<file path="config.mk">
export PLATFORM = ihp-sg13g2
export DESIGN_NAME = uart_msg_tx
export DESIGN_NICKNAME = d
export VERILOG_FILES = /design/src/rtl/uart_msg_tx.sv
export SDC_FILE = /design/constraint.sdc
export NUM_CORES = 1
export LEC_CHECK = 0
export BUFFER_PORTS_ARGS = -buffer_cell sg13g2_buf_1
export CAP_MARGIN = 40
export CELL_PAD_IN_SITES_DETAIL_PLACEMENT = 1
export CELL_PAD_IN_SITES_GLOBAL_PLACEMENT = 2
export CORE_ASPECT_RATIO = 2
export CORE_MARGIN = 22
export CORE_UTILIZATION = 37
export CTS_BUF_LIST = sg13g2_buf_8
export CTS_CLUSTER_DIAMETER = 150
export CTS_CLUSTER_SIZE = 5
export DETAILED_ROUTE_END_ITERATION = 6
export PLACE_DENSITY = 0.79
export REMOVE_ABC_BUFFERS = 1
export SYNTH_ARGS = -nofsm -noshare
export SYNTH_HDL_FRONTEND = slang
export SYNTH_SLANG_ARGS = --single-unit
</file>
<file path="constraint.sdc">
create_clock -name clk -period 1.5 [get_ports clk]
set_clock_uncertainty 0.15 [all_clocks]
set_input_delay 0.3 -clock clk [delete_from_list [all_inputs] [get_ports clk]]
set_output_delay 0.3 -clock clk [all_outputs]
set_load 0.02 [all_outputs]
</file>
<file path="src/rtl/uart_msg_tx.sv">
// Streams a parameter string (optionally CR/LF terminated) into a byte UART over a start/busy handshake.
// First tx_start one cycle after the trigger edge; each byte waits for the UART busy pulse (or ACK timeout) before the next.
module uart_msg_tx #(
    parameter int                   MSG_LEN     = 12,
    parameter logic [8*MSG_LEN-1:0] MSG         = "Hello World!",
    parameter bit                   APPEND_CRLF = 1'b0,
    parameter bit                   MODE        = 1'b0,
    parameter int                   GAP_CYCLES  = 0,
    parameter int                   ACK_TIMEOUT = 15,
    localparam int                  N_BYTES     = MSG_LEN + 2 * int'(APPEND_CRLF),
    localparam int                  IDX_W       = (N_BYTES > 1) ? $clog2(N_BYTES) : 1
) (
    input  logic             clk,
    input  logic             rst_n,
    input  logic             start,
    input  logic             enable,
    input  logic             tx_busy,
    output logic             tx_start,
    output logic [7:0]       tx_data,
    output logic             busy,
    output logic             done,
    output logic             ack_err,
    output logic [IDX_W-1:0] byte_idx
);

    localparam logic [2:0] S_IDLE      = 3'd0;
    localparam logic [2:0] S_SEND      = 3'd1;
    localparam logic [2:0] S_WAIT_ACK  = 3'd2;
    localparam logic [2:0] S_WAIT_DONE = 3'd3;
    localparam logic [2:0] S_GAP       = 3'd4;

    localparam logic [IDX_W-1:0] LAST_IDX = IDX_W'(N_BYTES - 1);
    localparam logic [7:0]       ACK_LAST = 8'(ACK_TIMEOUT - 1);
    localparam logic [15:0]      GAP_LAST = 16'(GAP_CYCLES - 1);

    // Byte 0 is the leftmost character of MSG; CR then LF follow when enabled.
    function automatic logic [7:0] byte_at(input logic [IDX_W-1:0] idx);
        int i;
        i = int'(idx);
        if (i < MSG_LEN) begin
            return MSG[8*(MSG_LEN-1-i) +: 8];
        end else if (i == MSG_LEN) begin
            return 8'h0D;
        end else begin
            return 8'h0A;
        end
    endfunction

    logic [2:0]       state_q, state_d;
    logic [IDX_W-1:0] byte_idx_q, byte_idx_d;
    logic [7:0]       tx_data_q, tx_data_d;
    logic [7:0]       ack_cnt_q, ack_cnt_d;
    logic [15:0]      gap_cnt_q, gap_cnt_d;

    logic byte_cplt;
    logic ack_to;
    logic restart;
    logic last_byte;
    logic trigger;
    logic run_on;

    assign last_byte = (byte_idx_q == LAST_IDX);
    assign trigger   = MODE ? enable : start;
    assign run_on    = MODE && enable;

    always_comb begin
        state_d    = state_q;
        byte_idx_d = byte_idx_q;
        tx_data_d  = tx_data_q;
        ack_cnt_d  = ack_cnt_q;
        gap_cnt_d  = gap_cnt_q;
        byte_cplt  = 1'b0;
        ack_to     = 1'b0;
        restart    = 1'b0;

        case (state_q)
            S_IDLE: begin
                if (trigger && !tx_busy) begin
                    restart = 1'b1;
                end
            end
            S_SEND: begin
                state_d = S_WAIT_ACK;
            end
            S_WAIT_ACK: begin
                if (tx_busy) begin
                    state_d = S_WAIT_DONE;
                end else if (ack_cnt_q == ACK_LAST) begin
                    ack_to    = 1'b1;
                    byte_cplt = 1'b1;
                end else begin
                    ack_cnt_d = ack_cnt_q + 8'd1;
                end
            end
            S_WAIT_DONE: begin
                if (!tx_busy) begin
                    byte_cplt = 1'b1;
                end
            end
            S_GAP: begin
                if (gap_cnt_q == GAP_LAST) begin
                    gap_cnt_d = '0;
                    if (run_on) begin
                        restart = 1'b1;
                    end else begin
                        state_d = S_IDLE;
                    end
                end else begin
                    gap_cnt_d = gap_cnt_q + 16'd1;
                end
            end
            default: begin
                state_d = S_IDLE;
            end
        endcase

        // A timed-out byte leaves through the same path as a normally completed one.
        if (byte_cplt) begin
            if (!last_byte) begin
                byte_idx_d = byte_idx_q + IDX_W'(1);
                tx_data_d  = byte_at(byte_idx_q + IDX_W'(1));
                state_d    = S_SEND;
            end else if (GAP_CYCLES > 0) begin
                gap_cnt_d = '0;
                state_d   = S_GAP;
            end else if (run_on) begin
                restart = 1'b1;
            end else begin
                state_d = S_IDLE;
            end
        end

        if (restart) begin
            byte_idx_d = '0;
            tx_data_d  = byte_at('0);
            state_d    = S_SEND;
        end

        if (state_d == S_SEND) begin
            ack_cnt_d = '0;
        end
    end

    always_ff @(posedge clk or negedge rst_n) begin
        if (!rst_n) begin
            state_q    <= S_IDLE;
            byte_idx_q <= '0;
            tx_data_q  <= 8'h00;
            ack_cnt_q  <= '0;
            gap_cnt_q  <= '0;
        end else begin
            state_q    <= state_d;
            byte_idx_q <= byte_idx_d;
            tx_data_q  <= tx_data_d;
            ack_cnt_q  <= ack_cnt_d;
            gap_cnt_q  <= gap_cnt_d;
        end
    end

    assign tx_start = (state_q == S_SEND);
    assign busy     = (state_q != S_IDLE);
    assign done     = byte_cplt && last_byte;
    assign ack_err  = ack_to;
    assign tx_data  = tx_data_q;
    assign byte_idx = byte_idx_q;

endmodule

</file>
==> Word level (Yosys, flattened, before mapping) <==
Index checks and enable logic that the tools add are counted.
{ "op_classes": {"add_sub_neg": 4, "n_reduce_logical": 10, "shift": 1, "n_eq_ne": 12, "mux": 26, "magnitude_cmp": 1} }
{ "op_table": {"columns": ["op", "n"], "rows": [
  ["96-bit by 8-bit variable part select with 8-bit output, first input constant", 1],
  ["8-bit two-way mux", 8],
  ["16-bit by 1-bit adder with 16-bit output, second input constant", 1],
  ["16-bit == test, second input constant", 1],
  ["16-bit two-way mux", 1],
  ["3-bit two-way mux", 5],
  ["4-bit two-way mux", 3],
  ["3-bit case mux with 4 select lines", 1],
  ["8-bit by 1-bit adder with 8-bit output, second input constant", 1],
  ["8-bit by 4-bit == test with 1-bit output, second input constant", 1],
  ["1-bit two-way mux", 7],
  ["3-bit by 1-bit == test with 1-bit output, second input constant", 2],
  ["3-bit by 2-bit == test with 1-bit output, second input constant", 2],
  ["2-bit by 1-bit != test with 1-bit output, second input constant", 3],
  ["4-bit by 4-bit subtractor with 5-bit output, first input constant", 1],
  ["4-bit by 1-bit adder with 4-bit output, second input constant", 1],
  ["4-bit by 3-bit == test with 1-bit output, second input constant", 1],
  ["4-bit == test, second input constant", 1],
  ["4-bit < comparator, second input constant", 1],
  ["2-bit nonzero test", 2],
  ["3-bit == test, second input constant", 1],
  ["3-bit logical NOT", 1],
  ["3-bit AND reduction", 1],
  ["3-bit nonzero test", 1],
  ["5 further kinds", 6]
]} }
{ "totals": {"in_bits": 5, "output_inout_bits": 16, "reg_bits": 39} }

==> Depth between registers and ports, before layout <==
{ "depth": {"ltp_word": 9, "depth_mapped": 8, "ltp_nobuf": 5} }

==> Worst setup path after synthesis <==
No wires, ideal clock.
{ "synth_timing": {"path_kind": "reg-to-reg", "start": "register ack_cnt_q[0]", "end": "register tx_data_q[3], in the netlist tx_data[3]", "synth_period_minus_slack_ns": 1.406, "stages_incl_launch_ff": 7, "setup_time_ns": 0.122, "n_path_buf": 1, "path_slack_ns": 0.094, "arrival_time_ns": 1.134, "cell_sequence": "dfrbpq_1 > nor4_2 > nand3b_1 > a221oi_1 > or2_1 > buf_8 > mux2_1"} }
{ "synth_between": {"elab_chain_cells": 6} }
{ "synth_lines": {"columns": ["item", "line", "rtl"], "rows": [
  ["from (decl)", "52", "logic [7:0] ack_cnt_q, ack_cnt_d;"],
  ["from (signal assigned)", "155", "ack_cnt_q <= ack_cnt_d;"],
  ["8-bit by 4-bit == test with 1-bit output", "88", "end else if (ack_cnt_q == ACK_LAST) begin"],
  ["1-bit two-way mux", "88", null],
  ["1-bit two-way mux", "86", "if (tx_busy) begin"],
  ["1-bit case mux with 2 select lines", "76", "case (state_q)"],
  ["2-bit nonzero test (no line)", null, null],
  ["2-bit AND reduction (no line)", null, null],
  ["to (signal assigned)", "154", "tx_data_q <= tx_data_d;"],
  ["to (decl)", "51", "logic [7:0] tx_data_q, tx_data_d;"]
]} }
No other way between the ends.
A chain may end at the register's enable or synchronous reset.

==> Worst setup path in the final report <==
{ "layout_timing": {"start": "register ack_cnt_q[0]", "end": "output done"} }
{ "layout_between": {"elab_chain_cells": 5} }
{ "layout_lines": {"columns": ["item", "line", "rtl"], "rows": [
  ["8-bit by 4-bit == test with 1-bit output", "88", null],
  ["1-bit two-way mux", "88", null],
  ["1-bit two-way mux", "86", null],
  ["1-bit case mux with 2 select lines", "76", null],
  ["1-bit logical AND", "162", "assign done = byte_cplt && last_byte;"],
  ["to (decl)", "21", "output logic done,"]
]} }
No other way between the ends.

==> impl_metrics.toml <==
[setup_path]
end_kind = "output port"
r2r-start = "ack_cnt_q[0]"
crit_cells = 6
slowest_stage = "dfrbpq_2"
crit_type = "register to output port"
crit_path_max_fanout = 2
cp_slowest_stage_delay_ps = 180
worstPathRequired_ps = 1050
startpoint = "ack_cnt_q[0]"
startpoint_type = "register"
r2r_slack_ps = 50
crit_arrival_ps = 1060
reg2reg_depth = 7
cp_cell_sequence = "nor4_2, nand3b_1, a21o_1, inv_2, and3_1, buf_8"
critPathTopFamily = "simple AND/OR/NAND/NOR gates"
critPathBufInv = 2

[detailed_routing]
vias_per_cell = 5.70
wl_um = 6210
drc = 0
ant_nets = 0
drtIter0Drc = 76
first_pass_iters = 4
wl_per_cell_um = 24.3
vias = 1454

[pwr]
swShare = 0.264
seq_power_share = 0.522
clock_power_share = 0.216
p_per_area_mw_per_mm2 = 806
vdd_drop_max_mv = 13.9
leakage_nw = 327
pwr-share-comb = 0.262
p_int_w = 0.00241
p_sw_w = 0.000863

[floorplan]
taps = 0
fp.dieW_um = 113
ios = 21
die_height_um = 182
core_area_mm2 = 0.00934
row_count = 36
start_util = 0.376
die_area_mm2 = 0.0205

[clock_network]
cts_buffer_depth = 2
numClockSinks = 38
postCtsHoldBufs = 0
cts_tree = "done"
clock_latency_ps = 170
clk_pin_slew_worst_paths_ps = 30
root_buffer = "buf_8"
h-tree-depth = 3
numCtsBuffers = 9

[sta]
finalCritPeriodShare = 1.00
drv_fanout = 0
holdWs_ps = 129
rsz0062_at_grt = "true"
setup_viol = 1
finalHoldViolations = 0
drv_slew = 0
max_freq_mhz = 664
min_period_ps = 1510
worst-slew-pin-transition_ps = 256
slew_headroom = 0.898
fin_ws_ps = -5.58

[final_layout]
multi_input_area_mm2 = 0.00149
layout.cells.non_filler = 255
finalNetCount = 260
fillers = 659
layout_common_cells = "buf_1, dfrbpq_1, nand2_1"
register_area_mm2 = 0.00187
antenna_cells = 0
areaGrowthSynthToFinish_pct = 15.6
fin_util = 0.435
drive_gt1_frac = 0.0980
layout_commonest_cell = "buf_1"

[grt]
grt_overflow = 0
track_usage = 0.0454
antenna_found_initial = 0
grt_pass1_wl_um = 9880
first_global_vias = 1541
grt_max_degree = 9

[worst_hold_path]
min_path_cells = 1
hold_start = "gap_cnt_q[15]"
min_path_type = "register to register"

[synthesis]
netlist_instances = 200
synth-seq-area-share = 0.530
synth_largest_area_cell = "dfrbpq_1"
syn_area_per_cell_um2 = 17.6
synthTopCellsByArea = "dfrbpq_1, xnor2_1, nand2_1, xor2_1, nand3_1"
ys_ff_latch = 38
netlist_area_mm2 = 0.00351
ys_warn_count = 1
synth_top_area_frac = 0.530
synth_cell_types = 29
synth_top_flop_cell = "dfrbpq_1"

[job]
drv_cap = 0

[place]
dp_hpwl_um = 4850
place_inst = 237
post-place-ws_ps = 14.5
place_congestion = 0.459
portBuffers = 18

[status]
status = "finished, violations left"
violations = "negative setup slack"
state kept, by name (all words and copies together) (netlist names):
signal,cells
ack_cnt_q,8
state_q,3
tx_data,7
byte_idx,4
gap_cnt_q,16
synth_stat cells, types with 3 or more instances:
library cell  instances
o21ai_1              12
xor2_1               11
buf_1                 5
inv_1                 8
dfrbpq_1             38
mux2_1                3
nand2_1              25
nor2_1               15
a22oi_1               3
a21oi_1               6
nand2b_1              6
nor3_1                6
nor2b_1               6
xnor2_1              13
nand4_1               5
nand3_1              14
a21o_1                4
kinds of logic after synthesis:
logic type      share of synthesized area
flops                               0.530
buf+inv                            0.0475
mux                                0.0155
simple gates                        0.227
compound gates                     0.0785
xor+xnor                           0.0992
other cells                       0.00207
per-stage QoR:
| stage | setup TNS [ps] | power (W) | cell area [µm²] |
|---|---|---|---|
| after CTS | -18.5 | 0.00329 | 4010 |
| after floorplan | -2890 | 0.00225 | 3390 |
| final | -5.58 | 0.00327 | 4060 |
| after global routing | -514 | 0.00345 | 4060 |
| after detailed placement | 0 | 0.00256 | 3740 |
| after global placement | 0 | 0.00255 | 3740 |
power by group through the flow:
stage,sequential [W],clock [W],combinational [W]
final,0.00171,0.000706,0.000858
after global routing,0.00173,0.000754,0.000966
after CTS,0.00171,0.000723,0.000858
after detailed placement,0.00172,0,0.000843
after global placement,0.00172,0,0.000831
after floorplan,0.00183,0,0.000418
routing by layer:
layer	share of wire	track usage	vias up	routed length (µm)
Metal1	-	-	812	-
Metal2	0.69	0.142	635	4300
Metal3	0.30	0.0505	7	1850
Metal4	0.0077	0	0	48
Metal5	0	0	-	0
worst reg2reg max path, stage by stage, from the launching register on:
cell and delay, ps:
dfrbpq_2 180, nor4_2 150, nand3b_1 140, buf_1 110
a221oi_1 220, or2_2 190, buf_4 120, or2_1 80
final timing paths:
kind,to
setup / recovery,done
hold / removal,gap_cnt_q[15]
setup reg to reg,state_q[0]
hold reg to reg,gap_cnt_q[15]
max in group asynchronous,state_q[1]
min in group asynchronous,tx_data[0]
layout make-up:
class | instances | area share
Clock inverter | 2 | 0.00268
Clock buffer | 9 | 0.0523
Inverter | 8 | 0.0112
Sequential cell | 38 | 0.459
Multi-Input combinational cell | 144 | 0.366
Timing Repair Buffer | 53 | 0.107
Tie cell | 1 | 0.00179
timing repair:
| item | in CTS | in global routing |
|---|---|---|
| pin swaps | 3 | 6 |
| setup endpoints to repair | 1 | 23 |
| setup buffers | 3 | 4 |
| gates resized for setup | 5 | 7 |
No activity file was read; power rests on OpenSTA's default activity.
